==> src/rtl/spell_mem_pkg.sv <==
// Shared types and constants for the spell memory arbiter slice.
package spell_mem_pkg;

    localparam int   DEF_ADDR_W = 8;
    localparam int   DEF_DATA_W = 8;
    localparam logic PORT_A     = 1'b0;
    localparam logic PORT_B     = 1'b1;

    typedef enum logic [1:0] {
        IDLE,
        ACCESS,
        RESPOND
    } state_e;

endpackage

==> src/rtl/spell_mem_arbiter_if.sv <==
// Requester ports A/B plus the spell memory handshake, bundled as one interface.
interface spell_mem_arbiter_if
    import spell_mem_pkg::*;
#(
    parameter int ADDR_W = DEF_ADDR_W,
    parameter int DATA_W = DEF_DATA_W
);
    logic              a_req;
    logic [ADDR_W-1:0] a_addr;
    logic [DATA_W-1:0] a_data_in;
    logic              a_memory_type_data;
    logic              a_write;
    logic [DATA_W-1:0] a_data_out;
    logic              a_ack;
    logic              a_error;

    logic              b_req;
    logic [ADDR_W-1:0] b_addr;
    logic [DATA_W-1:0] b_data_in;
    logic              b_memory_type_data;
    logic              b_write;
    logic [DATA_W-1:0] b_data_out;
    logic              b_ack;
    logic              b_error;

    logic              mem_select;
    logic [ADDR_W-1:0] mem_addr;
    logic [DATA_W-1:0] mem_data_in;
    logic              mem_memory_type_data;
    logic              mem_write;
    logic [DATA_W-1:0] mem_data_out;
    logic              mem_data_ready;

    logic              busy;
    logic              grant_b;

    // Arbiter side
    modport master (
        input  a_req, a_addr, a_data_in, a_memory_type_data, a_write,
        output a_data_out, a_ack, a_error,
        input  b_req, b_addr, b_data_in, b_memory_type_data, b_write,
        output b_data_out, b_ack, b_error,
        output mem_select, mem_addr, mem_data_in, mem_memory_type_data, mem_write,
        input  mem_data_out, mem_data_ready,
        output busy, grant_b
    );

    // Requesters and memory side
    modport slave (
        output a_req, a_addr, a_data_in, a_memory_type_data, a_write,
        input  a_data_out, a_ack, a_error,
        output b_req, b_addr, b_data_in, b_memory_type_data, b_write,
        input  b_data_out, b_ack, b_error,
        input  mem_select, mem_addr, mem_data_in, mem_memory_type_data, mem_write,
        output mem_data_out, mem_data_ready,
        input  busy, grant_b
    );

endinterface

==> src/rtl/spell_rr_arb2.sv <==
// Combinational two-way round-robin pick; on a tie the port that did not own last wins.
module spell_rr_arb2
    import spell_mem_pkg::*;
(
    input  logic a_req_i,
    input  logic b_req_i,
    input  logic grant_b_i,
    output logic vld_o,
    output logic pick_b_o
);

    assign vld_o    = a_req_i | b_req_i;
    assign pick_b_o = b_req_i & (~a_req_i | (grant_b_i == PORT_A));

endmodule

==> src/rtl/spell_mem_arbiter.sv <==
// Two-port arbiter/sequencer for the spell memory select/data_ready handshake,
// with a watchdog that aborts accesses the memory never completes.
module spell_mem_arbiter
    import spell_mem_pkg::*;
#(
    parameter int ADDR_W  = DEF_ADDR_W,
    parameter int DATA_W  = DEF_DATA_W,
    parameter int TIMEOUT = 15
) (
    input  logic                clock,
    input  logic                reset_n,
    spell_mem_arbiter_if.master bus
);

    localparam int CNT_W = $clog2(TIMEOUT + 1);

    state_e             state_q, state_d;
    logic [CNT_W-1:0]   cnt_q, cnt_d;
    logic               sel_q, sel_d;
    logic [ADDR_W-1:0]  addr_q, addr_d;
    logic [DATA_W-1:0]  wdata_q, wdata_d;
    logic               type_q, type_d;
    logic               write_q, write_d;
    logic [DATA_W-1:0]  a_dout_q, a_dout_d, b_dout_q, b_dout_d;
    logic               a_ack_q, a_ack_d, a_err_q, a_err_d;
    logic               b_ack_q, b_ack_d, b_err_q, b_err_d;
    logic               busy_q, busy_d;
    logic               grant_b_q, grant_b_d;

    logic               pick_vld, pick_b;
    logic               done, timed_out;
    logic [DATA_W-1:0]  rd_val;

    spell_rr_arb2 u_arb (
        .a_req_i   (bus.a_req),
        .b_req_i   (bus.b_req),
        .grant_b_i (grant_b_q),
        .vld_o     (pick_vld),
        .pick_b_o  (pick_b)
    );

    always_ff @(posedge clock or negedge reset_n) begin
        if (!reset_n) begin
            state_q   <= IDLE;
            cnt_q     <= '0;
            sel_q     <= 1'b0;
            addr_q    <= '0;
            wdata_q   <= '0;
            type_q    <= 1'b0;
            write_q   <= 1'b0;
            a_dout_q  <= '0;
            b_dout_q  <= '0;
            a_ack_q   <= 1'b0;
            a_err_q   <= 1'b0;
            b_ack_q   <= 1'b0;
            b_err_q   <= 1'b0;
            busy_q    <= 1'b0;
            grant_b_q <= PORT_B;
        end else begin
            state_q   <= state_d;
            cnt_q     <= cnt_d;
            sel_q     <= sel_d;
            addr_q    <= addr_d;
            wdata_q   <= wdata_d;
            type_q    <= type_d;
            write_q   <= write_d;
            a_dout_q  <= a_dout_d;
            b_dout_q  <= b_dout_d;
            a_ack_q   <= a_ack_d;
            a_err_q   <= a_err_d;
            b_ack_q   <= b_ack_d;
            b_err_q   <= b_err_d;
            busy_q    <= busy_d;
            grant_b_q <= grant_b_d;
        end
    end

    always_comb begin
        state_d   = state_q;
        cnt_d     = cnt_q;
        sel_d     = sel_q;
        addr_d    = addr_q;
        wdata_d   = wdata_q;
        type_d    = type_q;
        write_d   = write_q;
        a_dout_d  = a_dout_q;
        b_dout_d  = b_dout_q;
        a_ack_d   = 1'b0;
        a_err_d   = 1'b0;
        b_ack_d   = 1'b0;
        b_err_d   = 1'b0;
        grant_b_d = grant_b_q;
        // Data ready wins over the watchdog when both land on the same cycle
        timed_out = !bus.mem_data_ready && (cnt_q == CNT_W'(TIMEOUT - 1));
        done      = bus.mem_data_ready || timed_out;
        rd_val    = bus.mem_data_ready ? bus.mem_data_out : '0;

        unique case (state_q)
            IDLE: begin
                if (pick_vld) begin
                    grant_b_d = pick_b ? PORT_B : PORT_A;
                    addr_d    = pick_b ? bus.b_addr : bus.a_addr;
                    wdata_d   = pick_b ? bus.b_data_in : bus.a_data_in;
                    type_d    = pick_b ? bus.b_memory_type_data : bus.a_memory_type_data;
                    write_d   = pick_b ? bus.b_write : bus.a_write;
                    sel_d     = 1'b1;
                    cnt_d     = '0;
                    state_d   = ACCESS;
                end
            end
            ACCESS: begin
                cnt_d = cnt_q + CNT_W'(1);
                if (done) begin
                    sel_d   = 1'b0;
                    state_d = RESPOND;
                    if (grant_b_q == PORT_B) begin
                        b_ack_d = 1'b1;
                        b_err_d = timed_out;
                        if (!write_q) b_dout_d = rd_val;
                    end else begin
                        a_ack_d = 1'b1;
                        a_err_d = timed_out;
                        if (!write_q) a_dout_d = rd_val;
                    end
                end
            end
            RESPOND: state_d = IDLE;
            default: state_d = IDLE;
        endcase

        busy_d = (state_d != IDLE);
    end

    assign bus.mem_select           = sel_q;
    assign bus.mem_addr             = addr_q;
    assign bus.mem_data_in          = wdata_q;
    assign bus.mem_memory_type_data = type_q;
    assign bus.mem_write            = write_q;
    assign bus.a_data_out           = a_dout_q;
    assign bus.a_ack                = a_ack_q;
    assign bus.a_error              = a_err_q;
    assign bus.b_data_out           = b_dout_q;
    assign bus.b_ack                = b_ack_q;
    assign bus.b_error              = b_err_q;
    assign bus.busy                 = busy_q;
    assign bus.grant_b              = grant_b_q;

endmodule

==> src/flat_wrapper.sv <==
// flat-port wrapper written by rule: the top's interface ports become plain ports
module spell_mem_arbiter_flat import spell_mem_pkg::*;
#(
    parameter int ADDR_W  = DEF_ADDR_W,
    parameter int DATA_W  = DEF_DATA_W,
    parameter int TIMEOUT = 15
)
  (clock, reset_n, bus_a_req, bus_a_addr, bus_a_data_in, bus_a_memory_type_data, bus_a_write, bus_a_data_out, bus_a_ack, bus_a_error, bus_b_req, bus_b_addr, bus_b_data_in, bus_b_memory_type_data, bus_b_write, bus_b_data_out, bus_b_ack, bus_b_error, bus_mem_select, bus_mem_addr, bus_mem_data_in, bus_mem_memory_type_data, bus_mem_write, bus_mem_data_out, bus_mem_data_ready, bus_busy, bus_grant_b);
  spell_mem_arbiter_if #(.ADDR_W(ADDR_W), .DATA_W(DATA_W)) bus_i ();
  input  logic clock;
  input  logic reset_n;
  input wire logic [$bits(bus_i.a_req)-1:0] bus_a_req;
  input wire logic [$bits(bus_i.a_addr)-1:0] bus_a_addr;
  input wire logic [$bits(bus_i.a_data_in)-1:0] bus_a_data_in;
  input wire logic [$bits(bus_i.a_memory_type_data)-1:0] bus_a_memory_type_data;
  input wire logic [$bits(bus_i.a_write)-1:0] bus_a_write;
  output wire logic [$bits(bus_i.a_data_out)-1:0] bus_a_data_out;
  output wire logic [$bits(bus_i.a_ack)-1:0] bus_a_ack;
  output wire logic [$bits(bus_i.a_error)-1:0] bus_a_error;
  input wire logic [$bits(bus_i.b_req)-1:0] bus_b_req;
  input wire logic [$bits(bus_i.b_addr)-1:0] bus_b_addr;
  input wire logic [$bits(bus_i.b_data_in)-1:0] bus_b_data_in;
  input wire logic [$bits(bus_i.b_memory_type_data)-1:0] bus_b_memory_type_data;
  input wire logic [$bits(bus_i.b_write)-1:0] bus_b_write;
  output wire logic [$bits(bus_i.b_data_out)-1:0] bus_b_data_out;
  output wire logic [$bits(bus_i.b_ack)-1:0] bus_b_ack;
  output wire logic [$bits(bus_i.b_error)-1:0] bus_b_error;
  output wire logic [$bits(bus_i.mem_select)-1:0] bus_mem_select;
  output wire logic [$bits(bus_i.mem_addr)-1:0] bus_mem_addr;
  output wire logic [$bits(bus_i.mem_data_in)-1:0] bus_mem_data_in;
  output wire logic [$bits(bus_i.mem_memory_type_data)-1:0] bus_mem_memory_type_data;
  output wire logic [$bits(bus_i.mem_write)-1:0] bus_mem_write;
  input wire logic [$bits(bus_i.mem_data_out)-1:0] bus_mem_data_out;
  input wire logic [$bits(bus_i.mem_data_ready)-1:0] bus_mem_data_ready;
  output wire logic [$bits(bus_i.busy)-1:0] bus_busy;
  output wire logic [$bits(bus_i.grant_b)-1:0] bus_grant_b;
  assign bus_i.a_req = bus_a_req;
  assign bus_i.a_addr = bus_a_addr;
  assign bus_i.a_data_in = bus_a_data_in;
  assign bus_i.a_memory_type_data = bus_a_memory_type_data;
  assign bus_i.a_write = bus_a_write;
  assign bus_a_data_out = bus_i.a_data_out;
  assign bus_a_ack = bus_i.a_ack;
  assign bus_a_error = bus_i.a_error;
  assign bus_i.b_req = bus_b_req;
  assign bus_i.b_addr = bus_b_addr;
  assign bus_i.b_data_in = bus_b_data_in;
  assign bus_i.b_memory_type_data = bus_b_memory_type_data;
  assign bus_i.b_write = bus_b_write;
  assign bus_b_data_out = bus_i.b_data_out;
  assign bus_b_ack = bus_i.b_ack;
  assign bus_b_error = bus_i.b_error;
  assign bus_mem_select = bus_i.mem_select;
  assign bus_mem_addr = bus_i.mem_addr;
  assign bus_mem_data_in = bus_i.mem_data_in;
  assign bus_mem_memory_type_data = bus_i.mem_memory_type_data;
  assign bus_mem_write = bus_i.mem_write;
  assign bus_i.mem_data_out = bus_mem_data_out;
  assign bus_i.mem_data_ready = bus_mem_data_ready;
  assign bus_busy = bus_i.busy;
  assign bus_grant_b = bus_i.grant_b;
  spell_mem_arbiter #(.ADDR_W(ADDR_W), .DATA_W(DATA_W), .TIMEOUT(TIMEOUT)) u_core (.clock(clock), .reset_n(reset_n), .bus(bus_i));
endmodule
==> config.mk <==
export PLATFORM = ihp-sg13g2
export DESIGN_NAME = spell_mem_arbiter_flat
export DESIGN_NICKNAME = d
export VERILOG_FILES = /design/src/rtl/spell_mem_pkg.sv /design/src/rtl/spell_mem_arbiter_if.sv /design/src/rtl/spell_rr_arb2.sv /design/src/rtl/spell_mem_arbiter.sv /design/src/flat_wrapper.sv
export SDC_FILE = /design/constraint.sdc
export NUM_CORES = 1
export LEC_CHECK = 0
export BUFFER_PORTS_ARGS = -buffer_cell sg13g2_buf_2
export CORE_MARGIN = 20
export CORE_UTILIZATION = 44
export DETAILED_ROUTE_END_ITERATION = 7
export HOLD_SLACK_MARGIN = 0.05
export PLACE_DENSITY = 0.77
export SLEW_MARGIN = 10
export SYNTH_ARGS = -nofsm -noshare
export SYNTH_HDL_FRONTEND = slang
export SYNTH_SLANG_ARGS = --single-unit
==> constraint.sdc <==
create_clock -name clock -period 1 [get_ports clock]
set_clock_uncertainty 0.2 [all_clocks]
set_input_delay 0 -clock clock [delete_from_list [all_inputs] [get_ports clock]]
set_output_delay 0 -clock clock [all_outputs]
set_load 0.02 [all_outputs]
==> results.sh, run 1 <==
export IMPL_port_buffers=89
export IMPL_r2r_start="u_core.cnt_q[3]"
export IMPL_grt_antenna_before_repair=0
export IMPL_placed_area_um2=4960
export IMPL_global_route_overflow_total=0
export IMPL_post_layout_total_power_mw=7.27
export IMPL_critical_path_top_cell_by_count="sg13g2_a21o_1"
export IMPL_crit_start="u_core.cnt_q[3]"
export IMPL_die_width_um=133
export IMPL_first_pass_grt_wire_length_um=15700
export IMPL_worst_slew_margin_rel_pct=90.7
export IMPL_r2r_worst_path_cells=5
export IMPL_status="complete, but fails checks"
export IMPL_synth_seq_area_share_pct=61.1
export IMPL_setup_repair_after_global_routing_missed_its_margin="true"
export IMPL_area_growth_pct=65.4
export IMPL_muxShareOfSynthArea_pct=0
export IMPL_h_tree_depth_reported_by_cts=3
export IMPL_cts_tree="built"
export IMPL_critPathSlowestCell="sg13g2_dfrbpq_2"
export IMPL_die_h_um=133
export IMPL_pre_cts_slack_ns=-0.116
export IMPL_finalCoreUtilization_pct=77.8
export IMPL_critical_path_cell_chain="nor2b_2 -> a21o_1 -> nand3_1 -> buf_4 -> a21o_1"
export IMPL_grt_util_all_layers_pct=8.02
export IMPL_synth_compound_area_share_pct=17.5
export IMPL_min_from="bus_a_req"
export IMPL_worst_ir_drop_vdd_mv=10.0
export IMPL_gp_routability_congestion=0.558
export IMPL_cts_sinks=47
export IMPL_tns_ns=-3.51
export IMPL_fin_nets=446
export IMPL_placedCellCount=327
export IMPL_final_cell_mix="sg13g2_buf_2 (102), sg13g2_dlygate4sd3_1 (48), sg13g2_dfrbpq_1 (42)"
export IMPL_postSynthRegisterBits=47
export IMPL_worstHoldPathCells=5
export IMPL_p_leak_nw=178
export IMPL_area_share_of_xor_xnor_cells_in_the_synthesized_design_pct=0.771
export IMPL_drt_vias_per_instance=5.50
export IMPL_fanout_violations=0
export IMPL_postLayoutSetupSlackWorst_ns=-0.129
export IMPL_ys_types=21
export IMPL_sort_of_element_at_the_end_of_the_critical_path="flop"
export IMPL_violations_in_the_final_reports="negative setup slack"
export IMPL_worstPathArrival_ns=1.04
export IMPL_mappedNetlistArea_um2=3770
export IMPL_layout_filler_cells=299
export IMPL_synth_comb_area_leader="compound AO/OA/AOI/OAI gates"
export IMPL_maximum_count_of_clock_buffers_along_a_single_path=2
export IMPL_crit_buf_inv=1
export IMPL_worstPathRequired_ns=0.91
export IMPL_sw_frac_of_total_pct=27.5
export IMPL_p_int_mw=5.27
export IMPL_tapCellCount=0
export IMPL_die_area_um2=17600
export IMPL_max_clock_freq_mhz=886
export IMPL_clock_power_share_pct=10.8
export IMPL_antenna_cells_inserted=0
export IMPL_detail_route_iter0_violations=165
export IMPL_ys_warnings_count=1
export IMPL_final_min_clock_period_ns=1.13
export IMPL_number_of_failing_setup_endpoints_in_the_final_timing_report=41
export IMPL_vias=2200
export IMPL_clk_transition_reported_paths_ns=0.05
export IMPL_maxSlewViolCount=0
export IMPL_syn_mean_instance_area_um2=18.1
export IMPL_drive_above_1_share_pct=40.3
export IMPL_clk_root_buffer_cell="sg13g2_buf_4"
export IMPL_initial_core_util_pct=47.0
export IMPL_sum_of_net_half_perimeters_after_detailed_placement_um=7000
export IMPL_ant_nets=0
export IMPL_core_area_um2=8010
export IMPL_hold_class="primary input to flop"
export IMPL_std_cell_rows=23
export IMPL_critical_path_peak_fanout=8
export IMPL_most_frequent_standard_cell_in_the_layout_excluding_fill_and_tap_cells="sg13g2_buf_2"
export IMPL_setup_reg_to_reg_worst_slack_ns=-0.13
export IMPL_synth_cells=208
export IMPL_power_density_nw_per_um2=1170
export IMPL_startpoint_type_of_the_worst_setup_path="flop"
export IMPL_cpLargestDelayFamily="compound AO/OA/AOI/OAI gates"
export IMPL_final_cell_count_no_fill=400
export IMPL_per_cell_routed_wire_length_um=26.2
export IMPL_synth_simple_gate_area_share_pct=14.6
export IMPL_ioPinCount=90
export IMPL_routed_wl_um=10500
export IMPL_grt_pass1_vias=2323
export IMPL_power_net_switching_mw=2.00
export IMPL_maximum_number_of_pins_on_one_net_before_global_route_repair=9
export IMPL_clkLatencyLatePin_ns=0.22
export IMPL_critPathMaxStageDelay_ns=0.19
export IMPL_worst_slack_on_hold_paths_ns=0.0266
export IMPL_sequentialPowerShare_pct=53.2
export IMPL_worst_setup_path_type="flop to flop"
export IMPL_drt_drc_violations_left=0
export IMPL_rr_endpoint="u_core.bus.b_data_out[4]"
export IMPL_hold_violations=0
export IMPL_period_share_pct=113
export IMPL_timing_worst_slew_pin_value_ns=0.232
export IMPL_maxCapViolCount=0
export IMPL_total_nets_after_synthesis=257
export IMPL_cts_inserted_buffers=9
export IMPL_detail_route_first_pass_iterations=4
export IMPL_final_cell_area_um2=6230
export IMPL_combPwrFrac_pct=36.0
export IMPL_min_to="u_core.bus.mem_addr[6]"
-- metal layers --
| metal | vias up | wire [um] | part of all wire, % | GRT usage, % |
|---|---|---|---|---|
| Metal1 | 1114 | - | - | - |
| Metal2 | 1017 | 5640 | 54 | 21.1 |
| Metal3 | 69 | 4410 | 42 | 11.9 |
| Metal4 | 0 | 416 | 4.0 | 0.350 |
| Metal5 | - | 0 | 0 | 0 |
-- worst max path at each step --
stage / end / cells after the start / slack [ns]
floorplan: u_core.bus.a_data_out[0] / 5 / -0.05
global route: u_core.bus.b_data_out[0] / 5 / -0.19
CTS: u_core.bus.b_data_out[5] / 6 / -0.12
detailed placement: u_core.bus.a_data_out[7] / 5 / -0.12
finish: u_core.bus.b_data_out[4] / 5 / -0.13
global placement: u_core.bus.grant_b / 6 / -0.06
-- cells in the mapped netlist, drive strengths merged --
| master | n | area [um^2] |
|---|---|---|
| nor2b | 2 | 18.1 |
| nor4 | 2 | 43.5 |
| a21o | 17 | 216 |
| nor2 | 3 | 21.8 |
| nand2b | 4 | 36.3 |
| buf | 11 | 99.8 |
| nand3 | 2 | 18.1 |
| nand2 | 25 | 185 |
| nor3 | 2 | 18.1 |
| o21ai | 5 | 45.4 |
| inv | 23 | 127 |
| a21oi | 21 | 191 |
| or2 | 1 | 9.07 |
| and2 | 22 | 200 |
| xor2 | 2 | 29.0 |
| dfrbpq | 47 | 2300 |
| a22oi | 19 | 206 |
-- power groups by stage --
stage / clock network, mW / registers (mW) / logic (mW)
2_1_floorplan: 0 / 4.25 / 0.736
3_3_place_gp: 0 / 3.87 / 2.12
3_5_place_dp: 0 / 3.87 / 2.19
4_1_cts: 0.804 / 3.86 / 2.37
5_1_grt: 0.862 / 3.93 / 2.81
6_report: 0.786 / 3.86 / 2.62
-- worst reg2reg max path, stage by stage, from the launching register on --
cell and delay, ns:
sg13g2_dfrbpq_2 0.19, sg13g2_nor2b_2 0.11, sg13g2_a21o_1 0.16, sg13g2_nand3_1 0.11
sg13g2_buf_4 0.12, sg13g2_a21o_1 0.12
-- timing repair --
action,CTS,global route
endpoints found under the hold margin,78,10
setup buffers,5,6
gates resized for setup,15,34
hold buffers,49,1
setup endpoints to repair,41,46
pin swaps,11,35
-- flip-flops by register name, indices dropped and copies added (netlist names) --
signal,flops
u_core.bus.a_data_out,8
u_core.bus.b_data_out,8
u_core.bus.mem_addr,8
u_core.bus.mem_data_in,8
u_core.cnt_q,4
u_core.state_q,2
u_core.bus.a_ack,1
u_core.bus.a_error,1
u_core.bus.b_ack,1
u_core.bus.b_error,1
u_core.bus.busy,1
u_core.bus.grant_b,1
u_core.bus.mem_memory_type_data,1
u_core.bus.mem_select,1
u_core.bus.mem_write,1
-- cells by family (layout without fill, tap and decap cells) --
group / count (synthesis) / count (layout)
AND/OR/NAND/NOR: 63 / 63
AO/OA/AOI/OAI: 62 / 62
flip-flops: 47 / 47
buffers and inverters: 34 / 226
XOR/XNOR: 2 / 2
-- area by class of cell --
| type | instances | area, um^2 | share of cell area, % |
|---|---|---|---|
| Timing Repair Buffer | 189 | 2290 | 36.7 |
| Sequential cell | 47 | 2310 | 37.1 |
| Clock buffer | 13 | 160 | 2.56 |
| Inverter | 23 | 127 | 2.04 |
| Clock inverter | 1 | 5.44 | 0.0874 |
| Multi-Input combinational cell | 127 | 1340 | 21.5 |
No activity file was read; power rests on OpenSTA's default activity.
==> run 2, diff against run 1 <==
--- a/config.mk
+++ b/config.mk
@@ -7,11 +7,13 @@
 export LEC_CHECK = 0
 export BUFFER_PORTS_ARGS = -buffer_cell sg13g2_buf_2
 export CORE_MARGIN = 20
-export CORE_UTILIZATION = 44
+export CORE_UTILIZATION = 49
 export DETAILED_ROUTE_END_ITERATION = 7
+export GPL_ROUTABILITY_DRIVEN = 0
 export HOLD_SLACK_MARGIN = 0.05
-export PLACE_DENSITY = 0.77
+export PLACE_DENSITY = 0.81
 export SLEW_MARGIN = 10
 export SYNTH_ARGS = -nofsm -noshare
 export SYNTH_HDL_FRONTEND = slang
 export SYNTH_SLANG_ARGS = --single-unit
+export TNS_END_PERCENT = 10
==> constraint.sdc (replaced) <==
create_clock -name clock -period 1.05 [get_ports clock]
set_clock_uncertainty 0.2 [all_clocks]
set_input_delay 0 -clock clock [delete_from_list [all_inputs] [get_ports clock]]
set_output_delay 0 -clock clock [all_outputs]
set_load 0.02 [all_outputs]
==> run 2 against run 1 <==
Compared with the run above:
- the flow still finishes with violations (negative setup slack)
- routed wire length up 10%
- flip-flop and latch count is the same
- final area decreased by 4.0%
- critical path depth up 2
- global-route usage grew 1.1 points
- via count is 3.2% higher
- clock power increased by 0.5%
- largest cell class unchanged
- highest routed layer is now Metal5
==> results.sh, run 2 (synthesis gave the netlist of run 1 again) <==
export IMPL_status="complete, but fails checks"
export IMPL_violations_in_the_final_reports="negative setup slack"
export IMPL_number_of_failing_setup_endpoints_in_the_final_timing_report=33
export IMPL_worstPathRequired_ns=0.95
export IMPL_antenna_cells_inserted=0
export IMPL_vias=2271
export IMPL_ioPinCount=90
export IMPL_die_area_um2=16300
export IMPL_worstPathArrival_ns=1.09
export IMPL_grt_pass1_vias=2252
export IMPL_cts_sinks=47
export IMPL_maxCapViolCount=0
export IMPL_sort_of_element_at_the_end_of_the_critical_path="flop"
export IMPL_grt_antenna_before_repair=0
export IMPL_detail_route_iter0_violations=159
export IMPL_area_growth_pct=58.7
export IMPL_hold_class="flop to flop"
export IMPL_critical_path_top_cell_by_count="sg13g2_buf_2"
export IMPL_fanout_violations=0
export IMPL_placedCellCount=328
export IMPL_p_leak_nw=144
export IMPL_power_density_nw_per_um2=1140
export IMPL_startpoint_type_of_the_worst_setup_path="primary input"
export IMPL_detail_route_first_pass_iterations=4
export IMPL_layout_filler_cells=235
export IMPL_maximum_number_of_pins_on_one_net_before_global_route_repair=9
export IMPL_period_share_pct=114
export IMPL_critPathSlowestCell="sg13g2_dlygate4sd3_1"
export IMPL_clkLatencyLatePin_ns=0.23
export IMPL_die_width_um=128
export IMPL_routed_wl_um=11500
export IMPL_postLayoutSetupSlackWorst_ns=-0.145
export IMPL_drive_above_1_share_pct=35.7
export IMPL_final_cell_mix="sg13g2_buf_2 (101), sg13g2_dlygate4sd3_1 (48), sg13g2_dfrbpq_1 (45), sg13g2_buf_1 (28), sg13g2_nand2_1 (24)"
export IMPL_drt_drc_violations_left=0
export IMPL_tns_ns=-1.72
export IMPL_cts_inserted_buffers=9
export IMPL_setup_repair_after_global_routing_missed_its_margin="true"
export IMPL_final_cell_area_um2=5980
export IMPL_tapCellCount=0
export IMPL_port_buffers=89
export IMPL_worst_setup_path_type="primary input to flop"
export IMPL_critPathMaxStageDelay_ns=0.37
export IMPL_worst_slew_margin_rel_pct=92.3
export IMPL_first_pass_grt_wire_length_um=15900
export IMPL_area_of_combinational_cells_with_multiple_inputs_um2=1300
export IMPL_placed_area_um2=4860
export IMPL_std_cell_rows=22
export IMPL_worst_ir_drop_vdd_mv=11.4
export IMPL_grt_util_all_layers_pct=9.12
export IMPL_seq_area_um2=2310
export IMPL_drt_vias_per_instance=5.75
export IMPL_ant_nets=0
export IMPL_cts_tree="built"
export IMPL_timing_worst_slew_pin_value_ns=0.193
export IMPL_initial_core_util_pct=51.8
export IMPL_core_area_um2=7260
export IMPL_final_min_clock_period_ns=1.19
export IMPL_sum_of_net_half_perimeters_after_detailed_placement_um=6900
export IMPL_critical_path_cell_chain="dlygate4sd3_1 -> buf_2 -> o21ai_1 -> buf_4 -> buf_2 -> a21oi_1 -> a22oi_1"
export IMPL_final_cell_count_no_fill=395
export IMPL_fin_nets=439
export IMPL_critical_path_peak_fanout=7
export IMPL_die_h_um=128
export IMPL_maximum_count_of_clock_buffers_along_a_single_path=2
export IMPL_most_frequent_standard_cell_in_the_layout_excluding_fill_and_tap_cells="sg13g2_buf_2"
export IMPL_per_cell_routed_wire_length_um=29.2
export IMPL_clk_transition_reported_paths_ns=0.05
export IMPL_maxSlewViolCount=0
export IMPL_max_clock_freq_mhz=837
export IMPL_clk_root_buffer_cell="sg13g2_buf_4"
export IMPL_hold_violations=0
export IMPL_h_tree_depth_reported_by_cts=3
export IMPL_global_route_overflow_total=0
[run 2: cell types whose count changed in the layout (fill, tap and decap cells not counted), moves of 3 or more]
cell	change
sg13g2_dfrbpq_2	-3
sg13g2_dfrbpq_1	+3
sg13g2_buf_8	-8
sg13g2_a21oi_2	-5
sg13g2_buf_1	+5
sg13g2_a21oi_1	+5
[run 2: report_power, final]
group          internal [mW]  switching (mW)
Clock                  0.382           0.407
Combinational           1.07            1.26
Sequential              3.41           0.295
Total                   4.86            1.96
[run 2: path summary, 6_finish.rpt]
path,startpoint,depth (start not counted),to,slack (ns)
max in group asynchronous,reset_n,4,u_core.bus.mem_data_in[3],0.13
min in group asynchronous,reset_n,2,u_core.bus.mem_addr[3],0.17
setup / recovery,bus_b_req,7,u_core.bus.mem_addr[4],-0.14
hold reg to reg,u_core.bus.mem_select,2,u_core.bus.mem_select,0.10
hold / removal,u_core.bus.mem_select,2,u_core.bus.mem_select,0.10
setup reg to reg,u_core.state_q[0],7,u_core.bus.mem_addr[4],-0.13
[run 2: critical path, delay by kind of cell]
family / cells / cell delay (ns)
compound gates: 3 / 0.32
buf+inv: 4 / 0.77
[run 2: what timing repair did]
action	in CTS	in global routing
hold endpoints to repair	76	0
endpoints found under the setup margin	31	45
setup buffers	1	2
resized for setup	8	21
hold buffers	48	0
pin swaps	22	6
[run 2: stage by stage]
stage	util, %	hold WS [ns]	setup slack (ns)	power [mW]
detailed placement	66.9	-0.0255	-0.0812	5.68
global route	82.3	0.106	-0.190	7.08
finish	82.3	0.102	-0.145	6.82
floorplan	-	-0.103	-0.00375	4.72
CTS	80.6	0.101	-0.0527	6.59
global placement	66.9	-0.0317	-0.0243	5.62
[run 2: layout make-up]
| cell class | count | area share (%) |
|---|---|---|
| multi-input cells | 127 | 21.8 |
| repair buffers | 182 | 34.5 |
| clock buffers | 15 | 2.91 |
| flip-flops and latches | 47 | 38.6 |
| inverters | 23 | 2.12 |
| clock inverters | 1 | 0.0910 |
[run 2: metal layers]
| layer | part of all wire, % | wire length (um) | GRT usage, % |
|---|---|---|---|
| Metal2 | 52 | 5950 | 24.1 |
| Metal5 | 0.017 | 2 | 0 |
| Metal3 | 40 | 4620 | 13.3 |
| Metal4 | 8.3 | 954 | 0.411 |
==> run 3, diff against run 2 <==
--- a/config.mk
+++ b/config.mk
@@ -5,7 +5,7 @@
 export SDC_FILE = /design/constraint.sdc
 export NUM_CORES = 1
 export LEC_CHECK = 0
-export BUFFER_PORTS_ARGS = -buffer_cell sg13g2_buf_2
+export BUFFER_PORTS_ARGS = -buffer_cell sg13g2_buf_4
 export CORE_MARGIN = 20
 export CORE_UTILIZATION = 49
 export DETAILED_ROUTE_END_ITERATION = 7
==> constraint.sdc (replaced) <==
create_clock -name clock -period 1.3 [get_ports clock]
set_clock_uncertainty 0.2 [all_clocks]
set_input_delay 0 -clock clock [delete_from_list [all_inputs] [get_ports clock]]
set_output_delay 0 -clock clock [all_outputs]
set_load 0.02 [all_outputs]
==> run 3 against run 2 <==
Compared with the run above:
- the run now ends clean
- via count decreased by 5.5%
- utilization up 1.6 points
- worst setup slack gained 0.24 ns
- flip-flop and latch count unchanged
- cell count is 6.8% lower
- largest cell class unchanged
- highest routed layer unchanged
- clock-buffer cell count down 6
- sequential share of layout area shrank 0.73 points
==> results.sh, run 3 (synthesis gave the netlist of run 1 again) <==
export IMPL_cts_tree="built"
export IMPL_grt_antenna_before_repair=0
export IMPL_status="completed"
export IMPL_vias=2145
export IMPL_fanout_violations=0
export IMPL_ant_nets=0
export IMPL_first_pass_grt_wire_length_um=16100
export IMPL_post_layout_total_power_mw=5.48
export IMPL_power_density_nw_per_um2=898
export IMPL_std_cell_rows=22
export IMPL_maximum_count_of_clock_buffers_along_a_single_path=2
export IMPL_hold_class="flop to flop"
export IMPL_crit_buf_inv=0
export IMPL_cts_inserted_buffers=9
export IMPL_initial_core_util_pct=51.8
export IMPL_global_route_overflow_total=0
export IMPL_detail_route_iter0_violations=106
export IMPL_global_route_usage_metal2_pct=24.8
export IMPL_clk_transition_reported_paths_ns=0.05
export IMPL_critical_path_cell_chain="nand2b_1 -> nor4_2 -> and2_1 -> a21o_1"
export IMPL_routed_wl_um=10800
export IMPL_worstSetupPathDepth=4
export IMPL_most_frequent_standard_cell_in_the_layout_excluding_fill_and_tap_cells="sg13g2_buf_4"
export IMPL_grt_pass1_vias=2221
export IMPL_grt_util_metal4_pct=0.440
export IMPL_drt_vias_per_instance=5.83
export IMPL_port_buffers=89
export IMPL_worstPathRequired_ns=1.21
export IMPL_critPathMaxStageDelay_ns=0.29
export IMPL_drive_above_1_share_pct=30.7
export IMPL_sum_of_net_half_perimeters_after_detailed_placement_um=7180
export IMPL_cts_sinks=47
export IMPL_per_cell_routed_wire_length_um=29.3
export IMPL_die_h_um=128
export IMPL_clkLatencyLatePin_ns=0.23
export IMPL_sort_of_element_at_the_end_of_the_critical_path="flop"
export IMPL_ioPinCount=90
export IMPL_number_of_failing_setup_endpoints_in_the_final_timing_report=0
export IMPL_tns_ns=0
export IMPL_cpLargestDelayFamily="simple AND/OR/NAND/NOR gates"
export IMPL_r2r_worst_path_cells=4
export IMPL_maximum_number_of_pins_on_one_net_before_global_route_repair=9
export IMPL_startpoint_type_of_the_worst_setup_path="flop"
export IMPL_maxCapViolCount=0
export IMPL_metal3_usage_pct=13.0
export IMPL_critPathSlowestCell="sg13g2_nor4_2"
export IMPL_timing_worst_slew_pin_value_ns=0.331
export IMPL_detail_route_first_pass_iterations=4
export IMPL_critical_path_peak_fanout=8
export IMPL_core_area_um2=7260
export IMPL_worstPathArrival_ns=1.11
export IMPL_hold_violations=0
export IMPL_grt_util_all_layers_pct=9.17
export IMPL_p_leak_nw=145
export IMPL_worst_slew_margin_rel_pct=86.8
export IMPL_area_growth_pct=61.8
export IMPL_clk_root_buffer_cell="sg13g2_buf_4"
export IMPL_worst_setup_path_type="flop to flop"
export IMPL_max_clock_freq_mhz=830
export IMPL_worst_ir_drop_vdd_mv=5.41
export IMPL_die_width_um=128
export IMPL_maxSlewViolCount=0
export IMPL_layout_filler_cells=222
export IMPL_worstHoldPathCells=2
export IMPL_final_cell_mix="sg13g2_buf_4 (98), sg13g2_dlygate4sd3_1 (48), sg13g2_dfrbpq_1 (45), sg13g2_nand2_1 (24), sg13g2_inv_1 (23)"
export IMPL_final_min_clock_period_ns=1.21
export IMPL_h_tree_depth_reported_by_cts=3
export IMPL_setup_repair_after_global_routing_missed_its_margin="false"
export IMPL_global_route_peak_usage_layer="Metal2"
export IMPL_period_share_pct=92.7
export IMPL_drt_drc_violations_left=0
export IMPL_die_area_um2=16300
export IMPL_antenna_cells_inserted=0
export IMPL_tapCellCount=0
export IMPL_fin_nets=418
## run 3: changes by cell type in the layout (fill, tap and decap cells not counted), moves of 4 or more
cell and delta:
sg13g2_a21oi_2 -6, sg13g2_buf_8 -4, sg13g2_a21oi_1 +6, sg13g2_buf_2 -95
sg13g2_buf_4 +83, sg13g2_buf_1 -12
## run 3: layout make-up
class	count	area [um^2]	share of cell area, %
sequential	47	2310	37.8
timing repair buffer	161	2280	37.5
multi-input combinational	127	1240	20.4
clock buffer	9	131	2.14
inverter	23	127	2.08
clock inverter	1	5.44	0.0893
## run 3: metal layers
layer / up-vias / routed length, um
Metal1: 1056 / -
Metal5: - / 22
Metal2: 1004 / 5750
Metal3: 83 / 4520
Metal4: 2 / 487
## run 3: worst paths after layout
path	startpoint	slack, ns	end
setup / recovery	u_core.state_q[1]	0.09	u_core.bus.b_data_out[4]
hold / removal	u_core.bus.mem_select	0.10	u_core.bus.mem_select
setup reg to reg	u_core.state_q[1]	0.09	u_core.bus.b_data_out[4]
hold reg to reg	u_core.bus.mem_select	0.10	u_core.bus.mem_select
max in group asynchronous	reset_n	0.26	u_core.bus.busy
min in group asynchronous	reset_n	0.19	u_core.bus.b_data_out[0]
## run 3: stage by stage
step	util, %	instance area [um^2]	hold WS [ns]	setup slack [ns]	instances
4_1_cts	83.5	6070	0.103	0.0122	365
3_5_place_dp	70.6	5130	-0.0281	0.0468	306
3_3_place_gp	70.6	5130	-0.0347	0.0766	306
6_report	83.9	6090	0.102	0.0945	368
5_1_grt	83.9	6090	0.112	0.0141	368
2_1_floorplan	-	3770	-0.103	0.209	208
## run 3: report_power, final
part	switching (mW)	total, mW	internal (mW)
Sequential	0.269	3.03	2.76
Clock	0.303	0.560	0.257
Combinational	0.918	1.89	0.969
## run 3: worst register-to-register path: cells and delay by family (launching register included)
family	cells	stage delay, ns
flops	1	0.20
simple gates	3	0.60
compound gates	1	0.08
## run 3: timing repair
item | 4_1_cts | 5_1_grt
gates resized for setup | 0 | 5
endpoints found under the setup margin | 0 | 31
hold buffers | 49 | 0
endpoints found under the hold margin | 63 | 0
setup buffers | 0 | 3
